`src/rtl/serial_transmitter_pkg.sv`:
```
// Shared definitions for the serial transmitter/receiver pair: frame length,
// the CLOG2 helper and the transmitter FSM state type.
package serial_transmitter_pkg;

    // Frame is a 16-bit flip index followed by one byte of input vector.
    localparam int unsigned FLIP_IDX_BYTES = 2;
    localparam int unsigned INPUT_BYTES    = 1;
    localparam int unsigned FRAME_BYTES    = FLIP_IDX_BYTES + INPUT_BYTES;
    localparam int unsigned FRAME_LEN      = FRAME_BYTES * 8;

    // ceil(log2(value)); value must be at least 2 to give a non-zero width.
    function automatic int unsigned clog2(input int unsigned value);
        int unsigned result;
        result = 0;
        for (int i = 0; i < 32; i++) begin
            if ((64'd1 << i) < 64'(value)) begin
                result = i + 1;
            end
        end
        return result;
    endfunction

    typedef enum logic [1:0] {
        StIdle,
        StHigh,
        StLow,
        StDone
    } tx_state_e;

endpackage

```
`src/rtl/sclk_divider.sv`:
```
// Phase counter: while enabled, emits a phase_end strobe every CLK_DIV cycles.
module sclk_divider
    import serial_transmitter_pkg::*;
#(
    parameter int unsigned CLK_DIV = 4
) (
    input  logic flip_clk,
    input  logic reset,
    input  logic i_enable,
    output logic o_phase_end
);

    localparam int unsigned CNT_W = clog2(CLK_DIV + 1);

    logic [CNT_W-1:0] r_cnt;
    logic             w_last;

    assign w_last      = (r_cnt == CNT_W'(CLK_DIV - 1));
    assign o_phase_end = i_enable && w_last;

    // Held at zero while disabled so every phase starts from a full count.
    always_ff @(posedge flip_clk or negedge reset) begin
        if (!reset) begin
            r_cnt <= '0;
        end else if (!i_enable || w_last) begin
            r_cnt <= '0;
        end else begin
            r_cnt <= r_cnt + 1'b1;
        end
    end

endmodule

```
`src/rtl/serial_transmitter.sv`:
```
// Serial frame transmitter: sends DATA_LEN bits MSB first on sda, with sda
// changing only as sclk rises so the receiver samples on the falling edge.
module serial_transmitter
    import serial_transmitter_pkg::*;
#(
    parameter int unsigned DATA_LEN = FRAME_LEN,
    parameter int unsigned CLK_DIV  = 4
) (
    input  logic                flip_clk,
    input  logic                reset,
    input  logic                start,
    input  logic [DATA_LEN-1:0] data_in,
    output logic                busy,
    output logic                done,
    output logic                sda,
    output logic                sclk
);

    localparam int unsigned BIT_W = clog2(DATA_LEN + 1);

    tx_state_e           r_state;
    tx_state_e           w_state_next;
    logic [DATA_LEN-1:0] r_tx;
    logic [DATA_LEN-1:0] w_tx_next;
    logic [BIT_W-1:0]    r_bit_cnt;
    logic [BIT_W-1:0]    w_bit_cnt_next;
    logic                r_sclk;
    logic                w_sclk_next;
    logic                r_sda;
    logic                w_sda_next;
    logic                r_busy;
    logic                w_busy_next;
    logic                r_done;
    logic                w_done_next;

    logic                w_div_en;
    logic                w_phase_end;
    logic [BIT_W-1:0]    w_bit_dec;
    logic [DATA_LEN-1:0] w_tx_shift;

    assign w_div_en   = (r_state == StHigh) || (r_state == StLow);
    assign w_bit_dec  = r_bit_cnt - 1'b1;
    assign w_tx_shift = r_tx >> w_bit_dec;

    sclk_divider #(
        .CLK_DIV(CLK_DIV)
    ) u_sclk_divider (
        .flip_clk   (flip_clk),
        .reset      (reset),
        .i_enable   (w_div_en),
        .o_phase_end(w_phase_end)
    );

    // Outputs are computed one state ahead so they come straight from flops.
    always_comb begin
        w_state_next   = r_state;
        w_tx_next      = r_tx;
        w_bit_cnt_next = r_bit_cnt;
        w_sclk_next    = r_sclk;
        w_sda_next     = r_sda;
        w_busy_next    = r_busy;
        w_done_next    = 1'b0;

        unique case (r_state)
            StIdle: begin
                if (start) begin
                    w_state_next   = StHigh;
                    w_tx_next      = data_in;
                    w_bit_cnt_next = BIT_W'(DATA_LEN - 1);
                    w_sclk_next    = 1'b1;
                    w_sda_next     = data_in[DATA_LEN-1];
                    w_busy_next    = 1'b1;
                end
            end
            StHigh: begin
                if (w_phase_end) begin
                    w_state_next = StLow;
                    w_sclk_next  = 1'b0;
                end
            end
            StLow: begin
                if (w_phase_end) begin
                    if (r_bit_cnt == '0) begin
                        w_state_next = StDone;
                        w_sclk_next  = 1'b0;
                        w_sda_next   = 1'b0;
                        w_busy_next  = 1'b0;
                        w_done_next  = 1'b1;
                    end else begin
                        w_state_next   = StHigh;
                        w_bit_cnt_next = w_bit_dec;
                        w_sclk_next    = 1'b1;
                        w_sda_next     = w_tx_shift[0];
                    end
                end
            end
            StDone: begin
                w_state_next = StIdle;
                w_sclk_next  = 1'b0;
                w_sda_next   = 1'b0;
                w_busy_next  = 1'b0;
            end
            default: begin
                w_state_next = StIdle;
                w_sclk_next  = 1'b0;
                w_sda_next   = 1'b0;
                w_busy_next  = 1'b0;
            end
        endcase
    end

    always_ff @(posedge flip_clk or negedge reset) begin
        if (!reset) begin
            r_state   <= StIdle;
            r_tx      <= '0;
            r_bit_cnt <= '0;
            r_sclk    <= 1'b0;
            r_sda     <= 1'b0;
            r_busy    <= 1'b0;
            r_done    <= 1'b0;
        end else begin
            r_state   <= w_state_next;
            r_tx      <= w_tx_next;
            r_bit_cnt <= w_bit_cnt_next;
            r_sclk    <= w_sclk_next;
            r_sda     <= w_sda_next;
            r_busy    <= w_busy_next;
            r_done    <= w_done_next;
        end
    end

    assign sclk = r_sclk;
    assign sda  = r_sda;
    assign busy = r_busy;
    assign done = r_done;

endmodule

```
`config.mk`:
```
export PLATFORM = asap7
export DESIGN_NAME = serial_transmitter
export DESIGN_NICKNAME = d
export VERILOG_FILES = /design/src/rtl/serial_transmitter_pkg.sv /design/src/rtl/sclk_divider.sv /design/src/rtl/serial_transmitter.sv
export SDC_FILE = /design/constraint.sdc
export NUM_CORES = 1
export LEC_CHECK = 0
export ABC_CLOCK_PERIOD_IN_PS = 317
export BUFFER_PORTS_ARGS = -buffer_cell BUFx2_ASAP7_75t_R
export CORE_ASPECT_RATIO = 2
export CORE_MARGIN = 1.2
export CORE_UTILIZATION = 30
export CORNER = BC
export CTS_CLUSTER_DIAMETER = 25
export DETAILED_ROUTE_END_ITERATION = 16
export PLACE_DENSITY_LB_ADDON = 0.3
export SKIP_LAST_GASP = 1
export SLEW_MARGIN = 20
export SYNTH_ARGS = -nofsm -noshare
export SYNTH_HDL_FRONTEND = slang
export SYNTH_HIERARCHICAL = 1
export SYNTH_MINIMUM_KEEP_SIZE = 0
export SYNTH_SLANG_ARGS = --single-unit
```
`constraint.sdc`:
```
# times in ps, capacitances in fF
create_clock -name flip_clk -period 317 [get_ports flip_clk]
set_input_delay 47.55 -clock flip_clk [delete_from_list [all_inputs] [get_ports flip_clk]]
set_output_delay 47.55 -clock flip_clk [all_outputs]
set_load 1 [all_outputs]
```
After elaboration in Yosys (flattened, before gate mapping) --
Index checks and enable logic that the tools add are counted.
Storage, ports and cells: flip-flop bits (word level) 38, bits of input ports 27, logic and storage cells 58
Cells by class: add/subtract/negate cells 2, eq/ne operators 9, shifts and indexed selects 1, mux-type cells 25, reductions and logical operators 13
Operators by type and width (number):
- $shr 24x5->1 | 1
- $mux 5 | 3
- $mux 1 | 12
- $pmux 5 s2 | 1
- $mux 2 | 4
- $pmux 2 s4 | 1
- $reduce_and 4->1 | 2
- $ne 2x1->1 const B | 3
- $pmux 1 s3 | 2
- $reduce_and 3->1 | 2
- $logic_not 5->1 | 1
- $sub 5x1->5 const B | 1
- $eq 2x2->1 const B | 2
- $ne 2x2->1 const B | 2
- $pmux 1 s4 | 1
- $add 3x1->3 const B | 1
- $eq 3x2->1 const B | 1
- $mux 3 | 1
- $reduce_bool 3->1 | 1
- $eq 2x1->1 const B | 1
- $logic_not 2->1 | 1
- $logic_or 1x1->1 | 2
- $reduce_and 2->1 | 1
- $reduce_bool 2->1 | 1
- other kinds (2) | 2

Depth between registers and ports, before layout --
Gate-level depths: netlist of run 1.
depth after elaboration 5, gate-level depth with buffers 8

By module --
Netlist of run 1, hierarchy kept.
Modules (own cells, without submodules):
- serial_transmitter | times used 1, cells each 195, area each 28.241 sq um, seq. area each 13.268 sq um
- sclk_divider | times used 1, cells each 11, area each 1.939 sq um, seq. area each 1.137 sq um

Least setup slack after synthesis of run 1 --
Ideal clock, no wire load.
kind register -> register, start point register r_state[0], end point register r_bit_cnt[1], setup time 5.2 ps, arrival 214.1 ps, required time 311.8 ps, path slack 97.7 ps, cell stages (with the launch flop) 9, path buffers 1, cells stage by stage DFFASRHQNx1 -> BUFx2 -> XOR2x2 -> AND3x2 -> INVx1 -> OR4x2 -> OR2x2 -> AND2x2 -> OA21x2
Between the ends: cells in the longest elaborated chain, start to end 5
Ends and longest elaborated chain:
- start, declared | RTL line serial_transmitter.sv:21 | tx_state_e r_state;
- start signal, assigned | RTL line serial_transmitter.sv:114 | r_state <= StIdle;
- start signal, assigned | RTL line serial_transmitter.sv:122 | r_state <= w_state_next;
- $eq 2x1->1 / $eq 2x2->1 (equally long branches) | RTL line serial_transmitter.sv:41 | assign w_div_en = (r_state == StHigh) || (r_state == StLow);
- $logic_or 1x1->1 (*) | RTL line serial_transmitter.sv:41
- via w_div_en | RTL line serial_transmitter.sv:36 | logic w_div_en;
- $logic_and 1x1->1 (*) | RTL line sclk_divider.sv:19 | assign o_phase_end = i_enable && w_last;
- via w_phase_end | RTL line serial_transmitter.sv:37 | logic w_phase_end;
- $ne 2x1->1 (no line) (*)
- $reduce_and 4->1 (no line) (*)
- end signal, assigned | RTL line serial_transmitter.sv:124 | r_bit_cnt <= w_bit_cnt_next;
- end, declared | RTL line serial_transmitter.sv:25 | logic [BIT_W-1:0] r_bit_cnt;
Mark *: on every way through the listed nets, which the timed path passes. The rest lies on a longest branch. A chain may end at the register's enable or synchronous reset.

Final worst setup path of run 1 --
start point register r_state[1], end point register r_bit_cnt[1]
Same word-level chain as after synthesis.

==> results of run 1 <==
## power by group through the flow
stage / logic (mW) / clock network [mW] / registers [mW]
after floorplan: 0.307 / 0 / 0.327
after global placement: 0.317 / 0 / 0.347
after detailed placement: 0.320 / 0 / 0.347
after CTS: 0.322 / 0.138 / 0.342
after global routing: 0.337 / 0.143 / 0.346
final: 0.319 / 0.135 / 0.341
## worst register-to-register path: stages, from the launching register on
cell and delay, ps:
DFFASRHQNx1 66, XOR2x2 38, AND3x2 27, INVx1 18, OR3x1 28, AOI21x1 20, AND2x2 19, OA21x2 15
## how the worst max path moves through the flow
stage | from | end | slack, ps
2_1_floorplan | r_state[0]$_DFFE_PN0P_ | r_bit_cnt[1]$_DFFE_PN0P_ | 98
3_3_place_gp | r_state[1]$_DFFE_PN0P_ | r_bit_cnt[1]$_DFFE_PN0P_ | 83
3_5_place_dp | r_state[1]$_DFFE_PN0P_ | r_bit_cnt[1]$_DFFE_PN0P_ | 79
4_1_cts | r_state[1]$_DFFE_PN0P_ | r_bit_cnt[1]$_DFFE_PN0P_ | 78
5_1_grt | r_state[1]$_DFFE_PN0P_ | r_bit_cnt[1]$_DFFE_PN0P_ | 71
6_report | r_state[1]$_DFFE_PN0P_ | r_bit_cnt[1]$_DFFE_PN0P_ | 76
## registers in the layout, indices dropped and copies added, names as in the netlist
register	count
r_tx	24
r_bit_cnt	5
u_sclk_divider/r_cnt	3
r_state	2
busy	1
done	1
sclk	1
sda	1
## metrics by stage
step / std cells / area [um2] / utilization / power, mW
after global routing: 373 / 36.68 / 0.3795 / 0.8263
after global placement: 365 / 35.69 / 0.3692 / 0.6639
final: 373 / 36.68 / 0.3795 / 0.7954
after detailed placement: 365 / 35.69 / 0.3692 / 0.6666
after floorplan: 242 / 31.76 / - / 0.6335
after CTS: 373 / 36.68 / 0.3795 / 0.8014
## cells in the final DEF (no fill, tap or decap), types with 2 or more instances in the layout
cell type / n
OR2x2: 2
OA21x2: 5
AO21x1: 33
AND3x1: 8
OA211x2: 13
BUFx2: 31
AOI21x1: 3
XNOR2x2: 2
INVx1: 24
XOR2x2: 3
AND2x2: 14
TIEHIx1: 38
OR3x1: 5
NOR2x1: 15
BUFx4: 5
NAND2x1: 13
DFFASRHQNx1: 38
BUFx3: 2
## layout make-up
class	count	area share
clock buffer	8	0.02703
inverter	25	0.03060
multi-input combinational	130	0.3589
sequential	38	0.3927
tap	102	0.08108
tie	38	0.04531
timing repair buffer	32	0.06439
## layer usage
layer  vias to the layer above  GRT usage  share of wire
M1                         768          -              -
M2                        1096    0.08011           0.32
M3                          64    0.09998           0.56
M4                          22    0.01574          0.060
M5                           0    0.02194          0.056
M6                           0          0              0
M7                           -          0              0
## cell families (layout without fill, tap and decap cells)
group,count (synthesis),in the layout,synth area share
AND/OR/NAND/NOR,64,64,0.1990
AO/OA/AOI/OAI,59,59,0.2005
flip-flops,38,38,0.4773
buffers and inverters,36,65,0.08357
XOR/XNOR,6,6,0.03237
other,2,38,0.002899
adder cells (fa/ha/maj),1,1,0.004348
==> impl_metrics.env, run 1 <==
export IMPL_cts_tree="done"
export IMPL_start_util=0.3122
export IMPL_final_nets=297
export IMPL_endpoint_kind="register"
export IMPL_port_buffers=30
export IMPL_synth_warnings=33
export IMPL_syn_area_um2=30.18
export IMPL_grt_max_degree=40
export IMPL_grt_use_total=0.04511
export IMPL_min_from="data_in[4]"
export IMPL_dp_slack_ps=78.70
export IMPL_synthFlopType="DFFASRHQNx1"
export IMPL_antenna_left=0
export IMPL_cts_setup_buffers=0
export IMPL_post_synth_top_area_fraction=0.4773
export IMPL_synth_seq_cells=38
export IMPL_cts_resized=0
export IMPL_crit_family="simple AND/OR/NAND/NOR gates"
export IMPL_cts_buffer_depth=2
export IMPL_drt_iter0_markers=49
export IMPL_synth_cells=206
export IMPL_combPwrFrac=0.402
export IMPL_clkSinkCount=38
export IMPL_syn_mean_instance_area_um2=0.1465
export IMPL_timing_rr_end="r_bit_cnt[1]$_DFFE_PN0P_"
export IMPL_setup_viol=0
export IMPL_fin_ws_ps=76.30
export IMPL_seq_area_frac_synth=0.4773
export IMPL_ys_top_cells_by_count="DFFASRHQNx1 (38), AO21x1 (33), INVx1 (24), NOR2x1 (15), AND2x2 (14)"
export IMPL_overflow=0
export IMPL_die_h_um=16.58
export IMPL_wl_m4_um=33
export IMPL_yosysTopAreaCell="DFFASRHQNx1"
export IMPL_crit_buf_inv=1
export IMPL_worst_pin_slew_ps=132.5
export IMPL_drive_gt1_frac=0.3321
export IMPL_diodes=0
export IMPL_rows=51
export IMPL_clockPowerShare=0.170
export IMPL_min_to="r_tx[4]$_DFFE_PN0P_"
export IMPL_critical_path_slowest_cell="DFFASRHQNx1"
export IMPL_regToRegStartpoint="r_state[1]$_DFFE_PN0P_"
export IMPL_worstSetupPathType="reg2reg"
export IMPL_wl_per_cell_um=1.477
export IMPL_power_switching_mw=0.2626
export IMPL_cts_hold_buf=0
export IMPL_p_seq_frac=0.429
export IMPL_hold_ws_ps=16.56
export IMPL_cp_required_ps=348
export IMPL_cp_start_kind="register"
export IMPL_finalClockSkew_ps=2.709
export IMPL_die_x_um=9.492
export IMPL_core_area_um2=96.67
export IMPL_rr_worst_depth=7
export IMPL_clock_latency_ps=42
export IMPL_dr_pass1_iters=2
export IMPL_cts_buffers=5
export IMPL_vias_per_cell=5.228
export IMPL_fillers=547
export IMPL_multiInputGateArea_um2=13.17
export IMPL_wl_m3_um=308
export IMPL_status="finished, final reports clean"
export IMPL_wirelength_um=551
export IMPL_htreeDepth=2
export IMPL_drc_errors=0
export IMPL_report_final_slew_viol_count=0
export IMPL_grt_pass1_vias=1899
export IMPL_power_density_nw_per_um2=21680
export IMPL_synth_most_common_cell="DFFASRHQNx1"
export IMPL_swShare=0.3301
export IMPL_synth_cell_types=33
export IMPL_synth_area_leaders="DFFASRHQNx1 (48%), AO21x1 (9.6%), OA211x2 (5.0%)"
export IMPL_hold_path_class="in2reg"
export IMPL_cts_root_buf="BUFx4"
export IMPL_vdd_drop_max_mv=2.872
export IMPL_area_growth_syn_to_layout_pct=21.54
export IMPL_slew_headroom=0.5860
export IMPL_path_cells="XOR2x2 -> AND3x2 -> INVx1 -> OR3x1 -> AOI21x1 -> AND2x2 -> OA21x2"
export IMPL_crit_fanout=10
export IMPL_fin_crit_sh=0.7593
export IMPL_period_needed_ps=240.7
export IMPL_m2Wirelength_um=177
export IMPL_num_io_pins=31
export IMPL_max_freq_ghz=4.154
export IMPL_finalHoldViolCount=0
export IMPL_place_congestion=0.4933
export IMPL_seq_area_um2=14.41
export IMPL_worst_ep_arrival_time_ps=271
export IMPL_tns_ps=0
export IMPL_vias=1950
export IMPL_grt_first_pass_wirelength_um=899
export IMPL_holdPathStages=2
export IMPL_synth_async_sr_flop_share=1.000
export IMPL_power_leakage_nw=17.65
export IMPL_cts_clk_slew_worst_paths_ps=17
export IMPL_regToRegSetupSlack_ps=76
export IMPL_dp_hpwl_um=423.9
export IMPL_path_depth=7
export IMPL_rsz0062_at_grt="no"
export IMPL_die_area_um2=157.4
export IMPL_critPathMaxStageDelay_ps=66
export IMPL_internal_power_mw=0.5328
export IMPL_maxCapViolations=0
Note: power is estimated with default switching activity, not from simulation.
==> run 2, diff against run 1 <==
ABC_AREA = 1   (was default)
ABC_CLOCK_PERIOD_IN_PS = 210   (was 317)
clock period = 210 ps   (was 317 ps; I/O delays follow)
==> run 2 against run 1 <==
  * Sequential cell count is the same
  * Combinational power increased by 140%
  * Non-clock buffer count rose by 17
  * Utilization grew 1.8 points
  * Die area grew 2.7%
  * Maximum frequency increased by 18%
==> impl_metrics.env, run 2 <==
export IMPL_status="finished, final reports clean"
export IMPL_rows=52
export IMPL_critical_path_slowest_cell="DFFASRHQNx1"
export IMPL_synth_seq_cells=38
export IMPL_grt_pass1_vias=2048
export IMPL_maxCapViolations=0
export IMPL_most_common_layout_cells="NOR2x1 (39), DFFASRHQNx1 (38), TIEHIx1 (38), BUFx2 (33), AO21x1 (30)"
export IMPL_ys_top_cells_by_count="NOR2x1 (39), DFFASRHQNx1 (38), AO21x1 (30), INVx1 (30), NAND2x1 (30)"
export IMPL_regToRegStartpoint="r_state[1]$_DFFE_PN0P_"
export IMPL_vias_per_cell=4.964
export IMPL_fin_ws_ps=5.252
export IMPL_clkSinkCount=38
export IMPL_start_util=0.3116
export IMPL_final_nets=337
export IMPL_synth_warnings=33
export IMPL_wirelength_um=595
export IMPL_combPwrFrac=0.523
export IMPL_drt_iter0_markers=48
export IMPL_fillers=523
export IMPL_cts_root_buf="BUFx4"
export IMPL_vias=2050
export IMPL_port_buffers=30
export IMPL_htreeDepth=2
export IMPL_synth_comb_area_leader="simple AND/OR/NAND/NOR gates"
export IMPL_antenna_left=0
export IMPL_cts_clk_slew_worst_paths_ps=16
export IMPL_power_switching_mw=0.6061
export IMPL_dp_hpwl_um=474.2
export IMPL_min_from="data_in[0]"
export IMPL_power_leakage_nw=17.92
export IMPL_clock_latency_ps=41
export IMPL_worst_pin_slew_ps=124.7
export IMPL_wl_per_cell_um=1.441
export IMPL_internal_power_mw=0.8624
export IMPL_diodes=0
export IMPL_crit_fanout=6
export IMPL_cts_tree="done"
export IMPL_seq_area_frac_synth=0.4619
export IMPL_fin_crit_sh=0.9750
export IMPL_yosysTopAreaCell="DFFASRHQNx1"
export IMPL_layout_commonest_cell="NOR2x1"
export IMPL_grt_first_pass_wirelength_um=979
export IMPL_synth_xor_area_frac=0.005143
export IMPL_fin_cells=413
export IMPL_area_growth_syn_to_layout_pct=27.39
export IMPL_cp_startpoint="r_state[1]$_DFFE_PN0P_"
export IMPL_regMostFlops="r_tx"
export IMPL_core_area_um2=100.1
export IMPL_syn_mean_instance_area_um2=0.1386
export IMPL_drc_errors=0
export IMPL_post_place_cells=399
export IMPL_largest_reg_flops=24
export IMPL_num_io_pins=31
export IMPL_die_h_um=16.82
export IMPL_synthFlopType="DFFASRHQNx1"
export IMPL_synth_cells=225
export IMPL_crit_top_cell="NAND2x2"
export IMPL_final_core_util=0.3970
export IMPL_path_cells="INVx1 -> NOR2x1 -> INVx2 -> NAND2x2 -> NAND2x2 -> NOR2x2 -> INVx2 -> AO21x1 -> NOR2x1 -> NAND2x2 -> NAND2x1 -> OAI21x1"
export IMPL_synth_most_common_cell="NOR2x1"
export IMPL_worst_ep_arrival_time_ps=233
export IMPL_slew_headroom=0.6102
export IMPL_worstSetupPathType="reg2reg"
export IMPL_endpoint_kind="register"
export IMPL_reg_top3="r_tx: 24 flops, r_bit_cnt: 5 flops, u_sclk_divider/r_cnt: 3 flops"
export IMPL_post_synth_top_area_fraction=0.4619
export IMPL_die_area_um2=161.6
export IMPL_critPathMaxStageDelay_ps=44
export IMPL_place_congestion=0.4951
export IMPL_report_final_slew_viol_count=0
export IMPL_clockPowerShare=0.111
export IMPL_syn_area_um2=31.19
export IMPL_grt_use_total=0.04847
export IMPL_synth_adder_area_share=0
export IMPL_dr_pass1_iters=2
export IMPL_dp_slack_ps=5.740
export IMPL_multiInputGateArea_um2=14.64
export IMPL_synth_async_sr_flop_share=1.000
export IMPL_overflow=0
export IMPL_grt_max_degree=39
export IMPL_cts_buffers=5
export IMPL_synth_simple_area_share=0.2772
export IMPL_synth_compound_area_frac=0.1814
export IMPL_cp_start_kind="register"
export IMPL_period_needed_ps=204.7
export IMPL_drive_gt1_frac=0.2460
export IMPL_finalClockSkew_ps=2.142
export IMPL_swShare=0.4127
export IMPL_cts_buffer_depth=2
export IMPL_synth_area_leaders="DFFASRHQNx1 (46%), NOR2x1 (11%), AO21x1 (8.4%)"
export IMPL_cp_required_ps=238
export IMPL_seq_area_um2=14.41
export IMPL_finalHoldViolCount=0
export IMPL_synth_cell_types=26
export IMPL_die_x_um=9.609
export IMPL_setup_viol=0
export IMPL_vdd_drop_max_mv=5.664
export IMPL_cts_resized=0
export IMPL_p_seq_frac=0.367
export IMPL_hold_path_class="in2reg"
export IMPL_power_density_nw_per_um2=36960
export IMPL_max_freq_ghz=4.884
## run 2: cell count changes after synthesis, sizes merged, moves of 7 or more
cell   delta
OAI21    +10
INV       +7
AND3      -8
AND2     -10
OA211    -13
NOR2     +26
NAND2    +19
## run 2: cell families after synthesis
family                    after synthesis
DFF                                    38
AOI/OAI and AO/OA                      55
and+or+nand+nor                        90
buffers and inverters                  39
other                                   2
xor gates and xnor gates                1
## run 2: layout make-up
| class | count | share of cell area |
|---|---|---|
| well taps | 104 | 0.07633 |
| tie cells | 38 | 0.04183 |
| clock buffers | 6 | 0.01725 |
| multi-input cells | 146 | 0.3684 |
| inverters | 32 | 0.03780 |
| repair buffers | 49 | 0.09578 |
| flip-flops and latches | 38 | 0.3626 |
## run 2: repair_timing
item                                    in CTS  in global routing
endpoints found under the setup margin       0                  2
hold buffers                                 0                  3
endpoints found under the hold margin        0                  3
setup buffers                                0                  5
## run 2: per-layer routing
metal | share of wire | vias to the layer above | routed length (um) | GRT usage
M1 | - | 835 | - | -
M2 | 0.34 | 1119 | 204 | 0.08958
M3 | 0.55 | 69 | 327 | 0.1079
M4 | 0.049 | 27 | 29 | 0.01324
M5 | 0.057 | 0 | 34 | 0.02306
M6 | 0 | 0 | 0 | 0
M7 | 0 | - | 0 | 0
## run 2: worst paths after layout
path	to	slack (ps)	depth (start not counted)
max	r_bit_cnt[4]$_DFFE_PN0P_	5	12
min	r_tx[0]$_DFFE_PN0P_	1	2
max reg2reg	r_bit_cnt[4]$_DFFE_PN0P_	5	12
min reg2reg	r_bit_cnt[2]$_DFFE_PN0P_	40	1
max in group asynchronous	r_tx[15]$_DFFE_PN0P_	174	1
min in group asynchronous	r_tx[20]$_DFFE_PN0P_	13	1
## run 2: critical path, delay by kind of cell, from the launching register on
family,cells,cell delay [ps]
buffers and inverters,3,32
AOI/OAI and AO/OA,2,25
and+or+nand+nor,7,89
DFF,1,44
## run 2: per-stage QoR
stage          hold WS (ps)  TNS, ps  power, mW  instance area [um2]
3_5_place_dp          39.46        0      1.285                38.39
2_1_floorplan         14.60   -74.06      1.174                32.98
6_report              1.203        0      1.468                39.73
3_3_place_gp          39.87        0      1.280                38.39
5_1_grt            -0.04581   -1.602      1.530                39.73
4_1_cts              0.4444        0      1.448                39.07
## run 2: power groups by stage
stage	sequential (mW)	combinational, mW	clock (mW)
global placement	0.546	0.734	0
CTS	0.540	0.741	0.167
global route	0.547	0.808	0.174
detailed placement	0.547	0.737	0
finish	0.538	0.767	0.163
floorplan	0.536	0.638	0
==> run 3, diff against run 2 <==
ABC_CLOCK_PERIOD_IN_PS = 219   (was 210)
CORE_UTILIZATION = 35   (was 30)
clock period = 219 ps   (was 210 ps; I/O delays follow)
==> run 3 against run 2 <==
  * First-iteration DRC count is 69% lower
  * Routed wire length is 5.4% lower
  * Sequential power is 3.9% lower
  * Cell count is 4.4% lower
  * Count of clock-buffer cells in the layout is 1 higher
  * Design area is 2.8% lower
  * Global-route usage is 0.39 points higher
  * Register-to-register slack hardly changed
  * Non-clock buffer count is 11 lower
  * Clock power is 9% lower
  * Critical endpoint is now busy$_DFFE_PN0P_
  * Highest routed layer unchanged
==> impl_metrics.env, run 3 (synthesis results as in run 2) <==
export IMPL_num_io_pins=31
export IMPL_fin_ws_ps=6.655
export IMPL_regToRegStartpoint="r_state[1]$_DFFE_PN0P_"
export IMPL_wirelength_um=563
export IMPL_hold_ws_ps=2.080
export IMPL_endpoint_kind="register"
export IMPL_grt_first_pass_wirelength_um=925
export IMPL_worstSetupPathType="reg2reg"
export IMPL_crit_fanout=4
export IMPL_overflow=0
export IMPL_setup_worst_path_end="busy$_DFFE_PN0P_"
export IMPL_core_area_um2=85.38
export IMPL_clkSinkCount=38
export IMPL_crit_family="simple AND/OR/NAND/NOR gates"
export IMPL_grt_pass1_vias=1996
export IMPL_clock_latency_ps=41
export IMPL_final_core_util=0.4524
export IMPL_diodes=0
export IMPL_dp_slack_ps=6.055
export IMPL_report_final_slew_viol_count=0
export IMPL_power_leakage_nw=17.15
export IMPL_final_nets=326
export IMPL_vias=1988
export IMPL_status="finished, final reports clean"
export IMPL_vias_per_cell=5.033
export IMPL_regToRegSetupSlack_ps=7
export IMPL_critical_path_slowest_cell="DFFASRHQNx1"
export IMPL_largest_reg_flops=24
export IMPL_crit_top_cell="INVx2"
export IMPL_period_needed_ps=212.3
export IMPL_grt_use_total=0.05233
export IMPL_cts_setup_buffers=0
export IMPL_top_usage_layer="M3"
export IMPL_path_depth=12
export IMPL_grt_max_degree=50
export IMPL_dr_pass1_iters=2
export IMPL_setup_viol=0
export IMPL_reg_top3="r_tx: 24 flops, r_bit_cnt: 5 flops, u_sclk_divider/r_cnt: 3 flops"
export IMPL_grt_m4_usage=0.01600
export IMPL_antenna_left=0
export IMPL_htreeDepth=2
export IMPL_fin_crit_sh=0.9696
export IMPL_max_freq_ghz=4.709
export IMPL_port_buffers=30
export IMPL_vdd_drop_max_mv=4.982
export IMPL_fillers=501
export IMPL_most_common_layout_cells="NOR2x1 (39), DFFASRHQNx1 (38), TIEHIx1 (38), BUFx2 (32), AO21x1 (30)"
export IMPL_die_h_um=15.75
export IMPL_cts_clk_slew_worst_paths_ps=17
export IMPL_start_util=0.3653
export IMPL_drc_errors=0
export IMPL_timing_rr_end="busy$_DFFE_PN0P_"
export IMPL_rr_worst_depth=12
export IMPL_die_area_um2=142.9
export IMPL_drive_gt1_frac=0.2241
export IMPL_cts_root_buf="BUFx4"
export IMPL_critPathMaxStageDelay_ps=47
export IMPL_p_total_mw=1.357
export IMPL_regMostFlops="r_tx"
export IMPL_use_m2=0.09270
export IMPL_layout_commonest_cell="NOR2x1"
export IMPL_drt_iter0_markers=15
export IMPL_finalHoldViolCount=0
export IMPL_power_density_nw_per_um2=35130
export IMPL_cp_startpoint="r_state[1]$_DFFE_PN0P_"
export IMPL_cts_tree="done"
export IMPL_hold_path_class="in2reg"
export IMPL_maxCapViolations=0
export IMPL_cp_start_kind="register"
export IMPL_cp_required_ps=247
export IMPL_cts_buffer_depth=2
export IMPL_rows=48
export IMPL_worst_pin_slew_ps=125.2
export IMPL_path_cells="INVx2 -> NOR2x1 -> INVx2 -> NAND2x2 -> NAND2x2 -> NOR2x2 -> INVx2 -> AO21x1 -> INVx2 -> NAND2x1 -> OR2x2 -> AO21x1"
export IMPL_slew_headroom=0.6088
export IMPL_post_place_cells=388
export IMPL_crit_buf_inv=4
export IMPL_worst_ep_arrival_time_ps=241
export IMPL_place_congestion=0.4934
export IMPL_finalClockSkew_ps=2.405
export IMPL_cts_buffers=5
export IMPL_area_growth_syn_to_layout_pct=23.84
export IMPL_wl_per_cell_um=1.425
export IMPL_cts_resized=0
export IMPL_cts_hold_buf=0
export IMPL_use_m3=0.1170
export IMPL_die_x_um=9.074
export IMPL_fin_cells=395
export IMPL_dp_hpwl_um=438.7
[run 3: cell count changes in the layout (fill, tap and decap cells not counted)]
cell    change
INVx1       -1
BUFx8       -1
BUFx2       -1
BUFx3       -9
BUFx6f      +1
INVx2       +1
[run 3: how the worst min path moves through the flow]
stage	start	cells after the start	slack, ps	end
6_report	data_in[14]	2	2	r_tx[14]$_DFFE_PN0P_
5_1_grt	data_in[14]	2	0.3	r_tx[14]$_DFFE_PN0P_
4_1_cts	data_in[14]	2	2	r_tx[14]$_DFFE_PN0P_
3_5_place_dp	r_bit_cnt[2]$_DFFE_PN0P_	1	40	r_bit_cnt[2]$_DFFE_PN0P_
3_3_place_gp	r_bit_cnt[2]$_DFFE_PN0P_	1	40	r_bit_cnt[2]$_DFFE_PN0P_
2_1_floorplan	reset	0	16	busy$_DFFE_PN0P_
[run 3: cell type report]
class	instances	area [um2]	share of cell area
Inverter	32	1.516	0.03926
Timing Repair Buffer	38	2.945	0.07626
Clock buffer	7	0.6561	0.01699
Multi-Input combinational cell	146	14.64	0.3790
Tie cell	38	1.662	0.04304
Sequential cell	38	14.41	0.3730
Tap cell	96	2.799	0.07248
[run 3: per-layer routing]
layer / wire (um) / share of wire
M2: 195 / 0.35
M6: 0 / 0
M7: 0 / 0
M3: 310 / 0.55
M4: 23 / 0.041
M5: 34 / 0.060
[run 3: metrics by stage]
step	cell area [um2]	setup TNS [ps]
global placement	37.95	0
finish	38.62	0
floorplan	32.98	-18.16
global route	38.62	-0.3105
detailed placement	37.95	0
CTS	38.61	0
[run 3: report_power, final]
group	internal (mW)	switching [mW]	leakage, nW
logic	0.298	0.394	12.3
clock network	0.0665	0.0814	0.468
registers	0.419	0.0983	4.36
